**config.mk**
```make
export PLATFORM = asap7
export DESIGN_NAME = period_counter_flat
export DESIGN_NICKNAME = d
export VERILOG_FILES = /design/src/rtl/period_counter_if.sv /design/src/rtl/period_counter.sv /design/src/flat_wrapper.sv
export SDC_FILE = /design/constraint.sdc
export NUM_CORES = 1
export LEC_CHECK = 0
export BUFFER_PORTS_ARGS = -buffer_cell BUFx2_ASAP7_75t_R
export CAP_MARGIN = 20
export CORE_MARGIN = 1
export CORE_UTILIZATION = 50
export CORNER = BC
export CTS_CLUSTER_DIAMETER = 20
export CTS_CLUSTER_SIZE = 20
export DETAILED_ROUTE_END_ITERATION = 8
export GPL_TIMING_DRIVEN = 0
export HOLD_SLACK_MARGIN = 6.0
export PLACE_DENSITY = 0.85
export SLEW_MARGIN = 0
export SYNTH_ARGS = -nofsm -noshare
export SYNTH_HDL_FRONTEND = slang
export SYNTH_SLANG_ARGS = --single-unit
```
**constraint.sdc**
```tcl
# times in ps, capacitances in fF
create_clock -name clk -period 200 [get_ports clk]
set_input_delay 40 -clock clk [delete_from_list [all_inputs] [get_ports clk]]
set_output_delay 40 -clock clk [all_outputs]
set_load 1 [all_outputs]
```
**src/rtl/period_counter_if.sv**
```systemverilog
// Control and status bundle between the period counter and its controller.
// cnt is also the live operand handed to the downstream comparator.
interface period_counter_if #(
   parameter int N = 4
);
   logic         start;
   logic         stop;
   logic         mode;
   logic         dir;
   logic [N-1:0] load_val;
   logic [N-1:0] cnt;
   logic         running;
   logic         done;
   logic         tc_pulse;

   modport master (
      output start, stop, mode, dir, load_val,
      input  cnt, running, done, tc_pulse
   );

   modport slave (
      input  start, stop, mode, dir, load_val,
      output cnt, running, done, tc_pulse
   );
endinterface

```
**src/rtl/period_counter.sv**
```systemverilog
// Programmable up/down period counter with one-shot or auto-reload operation
// and a terminal-count pulse; all outputs come straight from flops.
module period_counter #(
   parameter int N = 4
) (
   input  logic              clk,
   input  logic              rst_n,
   period_counter_if.slave   bus
);
   typedef enum logic [1:0] {
      IDLE = 2'd0,
      RUN  = 2'd1,
      DONE = 2'd2
   } state_t;

   state_t       state_q, state_d;
   logic [N-1:0] cnt_q, cnt_d;
   logic [N-1:0] period_q, period_d;
   logic         mode_q, mode_d;
   logic         dir_q, dir_d;
   logic         tc_q, tc_d;

   logic [N-1:0] step_v;
   logic [N-1:0] start_v;
   logic [N-1:0] reload_v;
   logic         term_v;
   logic         zero_p;

   assign step_v   = dir_q ? cnt_q - 1'b1 : cnt_q + 1'b1;
   assign term_v   = dir_q ? (step_v == '0) : (step_v == period_q);
   assign start_v  = bus.dir ? bus.load_val : '0;
   assign reload_v = dir_q ? bus.load_val : '0;
   // A zero period is terminal immediately in both directions.
   assign zero_p   = (bus.load_val == '0);

   always_comb begin
      state_d  = state_q;
      cnt_d    = cnt_q;
      period_d = period_q;
      mode_d   = mode_q;
      dir_d    = dir_q;
      tc_d     = 1'b0;
      if (bus.stop) begin
         state_d = IDLE;
      end else begin
         unique case (state_q)
            IDLE, DONE: begin
               if (bus.start) begin
                  mode_d   = bus.mode;
                  dir_d    = bus.dir;
                  period_d = bus.load_val;
                  cnt_d    = start_v;
                  tc_d     = zero_p;
                  state_d  = (zero_p && !bus.mode) ? DONE : RUN;
               end
            end
            RUN: begin
               // Terminal held last cycle: only auto-reload can still be here.
               if (tc_q) begin
                  period_d = bus.load_val;
                  cnt_d    = reload_v;
                  tc_d     = zero_p;
               end else begin
                  cnt_d = step_v;
                  tc_d  = term_v;
                  if (term_v && !mode_q) state_d = DONE;
               end
            end
            default: state_d = IDLE;
         endcase
      end
   end

   always_ff @(posedge clk or negedge rst_n) begin
      if (!rst_n) begin
         state_q  <= IDLE;
         cnt_q    <= '0;
         period_q <= '0;
         mode_q   <= 1'b0;
         dir_q    <= 1'b0;
         tc_q     <= 1'b0;
      end else begin
         state_q  <= state_d;
         cnt_q    <= cnt_d;
         period_q <= period_d;
         mode_q   <= mode_d;
         dir_q    <= dir_d;
         tc_q     <= tc_d;
      end
   end

   assign bus.cnt      = cnt_q;
   assign bus.running  = (state_q == RUN);
   assign bus.done     = (state_q == DONE);
   assign bus.tc_pulse = tc_q;
endmodule

```
**src/flat_wrapper.sv**
```systemverilog
// flat-port wrapper written by rule: the top's interface ports become plain ports
module period_counter_flat 
#(
   parameter int N = 4
)
  (clk, rst_n, bus_start, bus_stop, bus_mode, bus_dir, bus_load_val, bus_cnt, bus_running, bus_done, bus_tc_pulse);
  period_counter_if #(.N(N)) bus_i ();
  input  logic clk;
  input  logic rst_n;
  input wire logic [$bits(bus_i.start)-1:0] bus_start;
  input wire logic [$bits(bus_i.stop)-1:0] bus_stop;
  input wire logic [$bits(bus_i.mode)-1:0] bus_mode;
  input wire logic [$bits(bus_i.dir)-1:0] bus_dir;
  input wire logic [$bits(bus_i.load_val)-1:0] bus_load_val;
  output wire logic [$bits(bus_i.cnt)-1:0] bus_cnt;
  output wire logic [$bits(bus_i.running)-1:0] bus_running;
  output wire logic [$bits(bus_i.done)-1:0] bus_done;
  output wire logic [$bits(bus_i.tc_pulse)-1:0] bus_tc_pulse;
  assign bus_i.start = bus_start;
  assign bus_i.stop = bus_stop;
  assign bus_i.mode = bus_mode;
  assign bus_i.dir = bus_dir;
  assign bus_i.load_val = bus_load_val;
  assign bus_cnt = bus_i.cnt;
  assign bus_running = bus_i.running;
  assign bus_done = bus_i.done;
  assign bus_tc_pulse = bus_i.tc_pulse;
  period_counter #(.N(N)) u_core (.clk(clk), .rst_n(rst_n), .bus(bus_i));
endmodule
```
==> impl_metrics.ini, run 1 <==
[clock_network]
cts_root_buffer = BUFx2
cts_tree = built
clock_path_buffers = 2
clk_pin_slew_ps = 18
htreeDepth = 1
clock_latency_ps = 31
cts_sinks = 13
numCtsBuffers = 3

[timing]
min_period_ps = 215
maxSlewViolCount = 0
rsz0062_at_grt = true
min_period_over_period_pct = 107
final-setup-viol-count = 3
finalWorstSetupSlack_ps = -15.0
worst_slew_pin_slew_ps = 56.7
hold_violations = 0
max_freq_mhz = 4650
skew_ps = 1.84
hold_slack_ps = 9.60
max_slew_margin_pct = 82.3

[setup_path]
rr_endpoint = u_core.state_q[1]
setup.worst_path.start_class = flop
required_ps = 218
crit_path_cell_trace = FAx1, XOR2x2, AND3x1, AND3x1, AOI221x1, AOI21x1
path_common_cell = AND3x1
worstSetupPathDepth = 6
rrSetupSlack_ps = -15
r2r-start = u_core.bus.cnt[1]
arrival_ps = 233
crit_path_top_delay_cell = DFFASRHQNx1
cpPeakStageDelay_ps = 55
crit_family = flip-flops
critPathMaxFanout = 3
rr_worst_depth = 6
end_kind = flop
crit_type = reg -> reg
worstPathBufferInverterCount = 0

[yosys]
netlist_instances = 86
yosysSeqAreaShare_pct = 39.3
synth_area_per_cell_sq_um = 0.146
synthTopCellsByArea = DFFASRHQNx1 39%, AO21x1 7.0%, XNOR2x2 6.4%, NOR2x1 6.3%, OA21x2 5.7%
synth_top_cell_area_share_pct = 39.3
ys_ff_latch = 13
yosysTopAreaCell = DFFASRHQNx1
yosysUniqueCellTypes = 26
synth-warning-count = 1
synth_area_sq_um = 12.5

[finish]
n_antenna_cell = 0
area.growth.synth_to_final_pct = 26.4
instances_no_fill = 157
final_common_cell = BUFx2
final_nets = 133
drive_above_1_share_pct = 42.1
final_area_sq_um = 15.8
mostFrequentLayoutCells = 19 x BUFx2, 13 x DFFASRHQNx1, 13 x TIEHIx1

[power]
leakage_nw = 7.90
ir_drop_mv = 11.2
total_power_w = 0.000543
power_density_nw_per_um2 = 34300

[global_routing]
grt_pass1_vias = 906
grt_pass1_wl_um = 375
grt_use_total_pct = 6.05
grt_max_degree = 14
grt_overflow = 0

[drt]
drtAntennaViolNets = 0
drt_pass1_iterations = 2
drcViolationCount = 0
wl_per_cell_um = 1.43
m4RoutedLength_um = 16
vias = 946
drtIter0Drc = 28
viasPerCell = 6.03
routed_wl_um = 224
m2_length_um = 81
m3_length_um = 111

[placement]
gp_congestion = 0.483
port_buffers = 15
place_area_sq_um = 15.2
dp_hpwl_um = 174
post-place-ws_ps = -22.7
dp_cells = 149

[status]
violations = negative setup slack
outcome = complete, but fails checks

[worst_hold_path]
hold_path_class = in -> async

[floorplan]
pin_count = 17
die_area_sq_um = 49.1
die_w_um = 7.00
std_cell_rows = 18
start_util_pct = 51.9
fp.coreArea_sq_um = 24.1
die_h_um = 7.00

[job]
drv_cap = 0
power by group:
group / leakage (nW) / internal (W) / switching, W
Sequential: 1.49 / 0.000129 / 0.0000363
Clock: 0.174 / 0.0000266 / 0.0000328
Combinational: 6.23 / 0.000189 / 0.000128
Total: 7.90 / 0.000345 / 0.000197
worst max path at each step:
stage	startpoint	slack [ps]	to
after global placement	u_core.dir_q	-22	u_core.state_q[1]
after CTS	u_core.bus.cnt[1]	-15	u_core.state_q[1]
after floorplan	u_core.dir_q	-13	u_core.state_q[1]
after global routing	u_core.bus.cnt[1]	-19	u_core.state_q[1]
after detailed placement	u_core.dir_q	-23	u_core.state_q[1]
final	u_core.bus.cnt[1]	-15	u_core.state_q[1]
what timing repair did:
item / 4_1_cts / 5_1_grt
gates resized for setup: 0 / 0
setup buffers: 2 / 2
pin swaps: 2 / 3
hold buffers: 0 / 0
endpoints found under the setup margin: 3 / 3
synthesized netlist by cell type (all sizes together):
master and count:
AND5 1, OR4 3, FA 1, NAND2 2, OR3 3, AND3 5, OA21 7, NOR2 9
AO21 10, AND2 3, AOI221 1, XOR2 3, AO32 1, TIEHI 1, INV 10, DFFASRHQN 13
XNOR2 6, BUF 1, AOI21 2, AO221 4
kinds of logic after synthesis:
| kind of cell | synth area share, % |
|---|---|
| AOI/OAI and AO/OA | 21.9 |
| DFF | 39.3 |
| other | 0.349 |
| and+or+nand+nor | 19.8 |
| buffers and inverters | 5.36 |
| adders and majority gates | 1.63 |
| xor gates and xnor gates | 11.6 |
per-stage QoR:
step                      TNS, ps  util (%)
after global placement      -64.2      62.9
after floorplan             -36.2         -
after detailed placement    -65.0      62.9
final                       -42.3      65.6
after CTS                   -42.2      64.9
after global routing        -51.7      65.6
cell type report:
class | count | area, sq um
fillers | 143 | 8.31
multi-input cells | 61 | 6.88
flip-flops and latches | 13 | 4.93
repair buffers | 19 | 1.44
well taps | 36 | 1.05
tie cells | 13 | 0.569
inverters | 10 | 0.525
clock buffers | 4 | 0.292
plain buffers | 1 | 0.146
sequential cells by signal, summed over array words and instances (netlist names):
register,cells
u_core.mode_q,1
u_core.bus.cnt,4
u_core.bus.tc_pulse,1
u_core.dir_q,1
u_core.state_q,2
u_core.period_q,4
per-layer routing:
layer  vias up  share of wire, %  track usage, %
M6           0                 0               0
M7           -                 0               0
M4          17               7.1            2.02
M2         525                36            12.4
M3          52                50            11.6
M5           0               6.7            3.96
M1         352                 -               -
(Power assumes the default switching activity.)
==> run 2, diff against run 1 <==
ABC_AREA = 1   (was not set)
CORE_UTILIZATION = 51   (was 50)
==> run 2 against run 1 <==
The run still ends with negative setup slack unresolved. Area after synthesis up 24%. Largest power group unchanged. Sequential power up 29%. Critical path type unchanged. Combinational power up 130%. Via count up 29%. Non-clock buffer count up 3. Largest cell class unchanged. Clock power down 2%. Count of clock-buffer cells in the layout unchanged. Synthesized cell count up 48%.
==> impl_metrics.ini, run 2 <==
[timing]
final-setup-viol-count = 4
skew_ps = 2.17
worst_slew_pin_slew_ps = 56.5
rsz0062_at_grt = true
max_slew_margin_pct = 82.3
min_period_over_period_pct = 111
hold_violations = 0
max_freq_mhz = 4490
maxSlewViolCount = 0
finalWorstSetupSlack_ps = -22.5
min_period_ps = 223

[placement]
gp_congestion = 0.506
port_buffers = 16
dp_hpwl_um = 244
post-place-ws_ps = -55.9
dp_cells = 195

[yosys]
ys_ff_latch = 13
synth_compound_area_share_pct = 28.2
synth_area_sq_um = 15.5
synth_area_per_cell_sq_um = 0.122
yosysSeqAreaShare_pct = 31.8
yosys.cell_count.top_type = INVx1
synth-main-ff-cell = DFFASRHQNx1
synth-xor-area-share_pct = 4.33
synth_comb_area_leader = compound AO/OA/AOI/OAI gates
netlist_instances = 127
yosysTopAreaCell = DFFASRHQNx1
yosys.area_share.simple_pct = 24.6
postSynth.asyncResetShare_pct = 100
synth-warning-count = 1
synth_fa_ha_area_share_pct = 1.32
ys_top_cells_by_count = 20 x INVx1, 14 x NOR2x1, 13 x DFFASRHQNx1
yosysUniqueCellTypes = 28
synth_top_cell_area_share_pct = 31.8
synthTopCellsByArea = DFFASRHQNx1 32%, NOR2x1 7.9%, OAI21x1 7.5%, AO21x1 6.8%, AOI21x1 6.0%

[global_routing]
grt_max_degree = 14
grt_use_total_pct = 6.92
grt_pass1_vias = 1202
grt_pass1_wl_um = 513
grt_overflow = 0

[floorplan]
die_h_um = 7.51
fp.coreArea_sq_um = 29.5
die_w_um = 7.51
pin_count = 17
start_util_pct = 52.6
die_area_sq_um = 56.4
std_cell_rows = 20

[finish]
n_antenna_cell = 0
final_nets = 176
regArea_sq_um = 4.93
drive_above_1_share_pct = 28.0
fillerInstances = 168
mostFrequentLayoutCells = 21 x BUFx2, 20 x INVx1, 14 x NOR2x1
area.growth.synth_to_final_pct = 23.3
final_common_cell = BUFx2
instances_no_fill = 204
multiInputGateArea_sq_um = 9.07

[setup_path]
worstPathBufferInverterCount = 2
crit_path_top_delay_cell = DFFASRHQNx1
crit_family = XOR/XNOR gates
worstSetupPathDepth = 10
crit_type = reg -> reg
rr_endpoint = u_core.state_q[1]
rrSetupSlack_ps = -23
crit_start = u_core.dir_q
r2r-start = u_core.dir_q
arrival_ps = 240
rr_worst_depth = 10
cpPeakStageDelay_ps = 50
end_kind = flop
critPathMaxFanout = 5
setup.worst_path.start_class = flop
required_ps = 217
crit_path_cell_trace = BUFx3, XOR2x1, XOR2x1, XOR2x2, NAND2x2, INVx2, OAI21x1, AOI21x1, OAI21x1, NAND2x2

[drt]
drcViolationCount = 0
m2_length_um = 101
viasPerCell = 5.98
drt_pass1_iterations = 2
vias = 1220
drtAntennaViolNets = 0
wl_per_cell_um = 1.47
m3_length_um = 161
m4RoutedLength_um = 25
routed_wl_um = 299
drtIter0Drc = 20

[status]
violations = negative setup slack
outcome = complete, but fails checks

[worst_hold_path]
hold_path_class = in -> async

[power]
p_clk_share_pct = 5.9
sw_frac_of_total_pct = 49.4
power_density_nw_per_um2 = 52100
p_switching_w = 0.000492
ir_drop_mv = 19.3
p_int_w = 0.000503
leakage_nw = 9.45
p_seq_share_pct = 21.4
pwr-share-comb_pct = 72.8

[job]
drv_cap = 0

[clock_network]
cts_sinks = 13
cts_tree = built
numCtsBuffers = 3
clock_path_buffers = 2
clk_pin_slew_ps = 18
clock_latency_ps = 31
cts_root_buffer = BUFx2
htreeDepth = 1
[run 2: power by group through the flow]
stage	sequential, W	combinational, W	clock [W]
after floorplan	0.000232	0.000576	0
after global placement	0.000237	0.000643	0
after detailed placement	0.000240	0.000657	0
after CTS	0.000212	0.000721	0.0000589
after global routing	0.000215	0.000753	0.0000624
final	0.000213	0.000724	0.0000584
[run 2: what timing repair did]
action,4_1_cts,5_1_grt
hold buffers,0,0
setup buffers,5,0
cloned,0,0
pin swaps,3,7
gates resized for setup,0,1
endpoints found under the setup margin,6,6
[run 2: metrics by stage]
| step | hold WS, ps | area (sq um) | total power (W) | setup TNS, ps | utilization [%] |
|---|---|---|---|---|---|
| finish | 10.1 | 19.1 | 0.000995 | -60.4 | 64.8 |
| CTS | 10.7 | 19.1 | 0.000992 | -53.3 | 64.8 |
| global placement | 44.6 | 18.3 | 0.000880 | -149 | 62.3 |
| global route | 10.5 | 19.1 | 0.00103 | -86.7 | 64.8 |
| floorplan | 23.1 | 16.0 | 0.000808 | -96.3 | - |
| detailed placement | 44.6 | 18.3 | 0.000897 | -163 | 62.3 |
[run 2: layer usage]
metal / track usage, % / share of wire [%] / vias to the layer above
M6: 0 / 0 / 0
M4: 1.52 / 8.4 / 16
M7: 0 / 0 / -
M1: - / - / 470
M5: 2.52 / 3.3 / 0
M3: 15.4 / 54 / 72
M2: 14.0 / 34 / 662
[run 2: how the worst max path moves through the flow]
stage,to,slack [ps]
floorplan,u_core.state_q[1],-36
global placement,u_core.state_q[1],-53
detailed placement,u_core.state_q[1],-56
CTS,u_core.state_q[1],-20
global route,u_core.state_q[1],-30
finish,u_core.state_q[1],-23
[run 2: layout make-up]
| class | instances | share of cell area (%) |
|---|---|---|
| clock buffers | 4 | 1.53 |
| flip-flops and latches | 13 | 25.8 |
| repair buffers | 21 | 8.40 |
| plain buffers | 2 | 0.840 |
| inverters | 26 | 6.80 |
| well taps | 40 | 6.11 |
| tie cells | 13 | 2.98 |
| multi-input cells | 85 | 47.5 |
[run 2: kinds of logic after synthesis]
family | Yosys count
buffers and inverters | 28
AND/OR/NAND/NOR | 40
flip-flops | 13
adder cells (fa/ha/maj) | 1
other | 1
XOR/XNOR | 4
AO/OA/AOI/OAI | 40
[run 2: worst register-to-register path, stage delays in order, from the launching register on]
cell         delay (ps)
DFFASRHQNx1          50
BUFx3                25
XOR2x1               23
XOR2x1               23
XOR2x2               30
NAND2x2               9
INVx2                 8
OAI21x1              10
AOI21x1              11
OAI21x1              11
NAND2x2              10
==> run 3, diff against run 2 <==
CELL_PAD_IN_SITES_DETAIL_PLACEMENT = 0   (was not set)
CELL_PAD_IN_SITES_GLOBAL_PLACEMENT = 1   (was not set)
CORE_UTILIZATION = 40   (was 51)
PLACE_DENSITY = 0.86   (was 0.85)
==> run 3 against run 2 <==
The flow still finishes with violations (negative setup slack). Die area rose by 20%. Final cell count up 2.0%. Sequential cell count stayed put. Core utilization shrank 12 points. Register-to-register slack better by 2 ps. Wire length decreased by 4.3%. Power is 1.1% lower. Clock power about the same. Sequential share of layout area is 0.16 points lower. Maximum frequency is 0.94% higher. Design area grew 0.61%. Worst setup slack better by 2.1 ps. Critical endpoint unchanged. Largest cell class unchanged.
==> impl_metrics.ini, run 3 (synthesis results as in run 2) <==
[status]
outcome = complete, but fails checks
violations = negative setup slack

[power]
pwr-share-comb_pct = 72.5
p_switching_w = 0.000480
p_int_w = 0.000504
sw_frac_of_total_pct = 48.8
power_density_nw_per_um2 = 51200
ir_drop_mv = 9.19
p_clk_share_pct = 5.9
leakage_nw = 9.45
p_seq_share_pct = 21.6

[finish]
area.growth.synth_to_final_pct = 24.0
final_nets = 176
final_common_cell = BUFx2
fillerInstances = 197
regArea_sq_um = 4.93
drive_above_1_share_pct = 28.0
mostFrequentLayoutCells = 21 x BUFx2, 20 x INVx1, 14 x NOR2x1
final_area_sq_um = 19.2
multiInputGateArea_sq_um = 9.07
n_antenna_cell = 0

[global_routing]
grt_overflow = 0
grt_pass1_vias = 1198
grt_pass1_wl_um = 519
grt_use_total_pct = 6.05
grt_max_degree = 14

[worst_hold_path]
hold_path_class = in -> async

[timing]
skew_ps = 1.76
worst_slew_pin_slew_ps = 56.4
min_period_ps = 220
final-setup-viol-count = 3
maxSlewViolCount = 0
rsz0062_at_grt = true
max_freq_mhz = 4540
min_period_over_period_pct = 110
finalWorstSetupSlack_ps = -20.5
fin_tns_setup_ps = -53.1
max_slew_margin_pct = 82.4
hold_violations = 0

[clock_network]
cts_sinks = 13
clock_path_buffers = 2
htreeDepth = 1
clk_pin_slew_ps = 17
ctsHoldBuffers = 0
numCtsBuffers = 3
cts_tree = built
clock_latency_ps = 31
cts_root_buffer = BUFx2

[drt]
vias = 1180
drtIter0Drc = 15
routed_wl_um = 286
viasPerCell = 5.67
drt_pass1_iterations = 2
wl_per_cell_um = 1.38
drtAntennaViolNets = 0
drcViolationCount = 0

[setup_path]
rrSetupSlack_ps = -20
setup.worst_path.start_class = flop
arrival_ps = 238
required_ps = 218
crit_type = reg -> reg
end_kind = flop
critPathMaxFanout = 3

[floorplan]
die_h_um = 8.22
die_w_um = 8.22
start_util_pct = 42.3
die_area_sq_um = 67.6
pin_count = 17
std_cell_rows = 22
fp.coreArea_sq_um = 36.6

[placement]
port_buffers = 16
gp_congestion = 0.489
place_area_sq_um = 18.5
dp_hpwl_um = 232

[job]
drv_cap = 0
==> run 3: cell counts in the layout (fill, tap and decap cells not counted) <==
Identical to the previous run, type by type.
==> run 3: power by group through the flow <==
stage / sequential (W) / combinational (W) / clock [W]
3_5_place_dp: 0.000239 / 0.000653 / 0
4_1_cts: 0.000212 / 0.000716 / 0.0000589
5_1_grt: 0.000216 / 0.000754 / 0.0000608
6_report: 0.000212 / 0.000714 / 0.0000582
2_1_floorplan: 0.000232 / 0.000576 / 0
3_3_place_gp: 0.000238 / 0.000647 / 0
==> run 3: what timing repair did <==
action	in CTS	in global routing
setup endpoints to repair	6	6
setup buffers	5	0
gates resized for setup	0	1
pin swaps	3	1
==> run 3: through the flow <==
| step | std cells | setup WS, ps | util [%] | hold slack (ps) | power, W |
|---|---|---|---|---|---|
| finish | 208 | -20.5 | 52.5 | 10.5 | 0.000984 |
| global route | 208 | -31.4 | 52.5 | 11.7 | 0.00103 |
| CTS | 208 | -20.2 | 52.5 | 11.3 | 0.000987 |
| global placement | 199 | -54.0 | 50.5 | 44.4 | 0.000884 |
| floorplan | 139 | -36.0 | - | 23.1 | 0.000808 |
| detailed placement | 199 | -53.7 | 50.5 | 44.3 | 0.000892 |
==> run 3: worst paths after layout <==
check	start	endpoint	cells past startpoint
worst max-delay path	u_core.bus.cnt[1]	u_core.state_q[1]	11
worst min-delay path	rst_n	u_core.period_q[0]	1
worst max register to register	u_core.bus.cnt[1]	u_core.state_q[1]	11
worst min register to register	u_core.period_q[2]	u_core.period_q[2]	2
max in group asynchronous	rst_n	u_core.bus.tc_pulse	1
min in group clk	bus_mode	u_core.mode_q	2
==> run 3: routing by layer <==
| metal | global-route usage, % | part of all wire (%) | wire, um | vias to the layer above |
|---|---|---|---|---|
| M1 | - | - | - | 471 |
| M3 | 12.6 | 51 | 146 | 62 |
| M6 | 0 | 0 | 0 | 0 |
| M4 | 1.78 | 8.4 | 24 | 13 |
| M7 | 0 | 0 | 0 | - |
| M5 | 2.32 | 3.8 | 11 | 0 |
| M2 | 12.8 | 36 | 103 | 634 |
==> run 3: critical path, cell delays in order, from the launching register on <==
cell and delay, ps:
DFFASRHQNx1 51, FAx1 38, BUFx3 19, NOR2x1 7
AO21x1 18, AOI211x1 16, NAND2x2 10, INVx2 7
OAI21x1 10, AOI21x1 11, OAI21x1 10, NAND2x2 10
==> run 3: cell type report <==
type                            count  share of cell area, %
Tie cell                           13                   2.96
Buffer                              2                  0.835
Sequential cell                    13                   25.7
Inverter                           26                   6.76
Clock buffer                        4                   1.52
Timing Repair Buffer               21                   8.35
Multi-Input combinational cell     85                   47.2
Tap cell                           44                   6.68
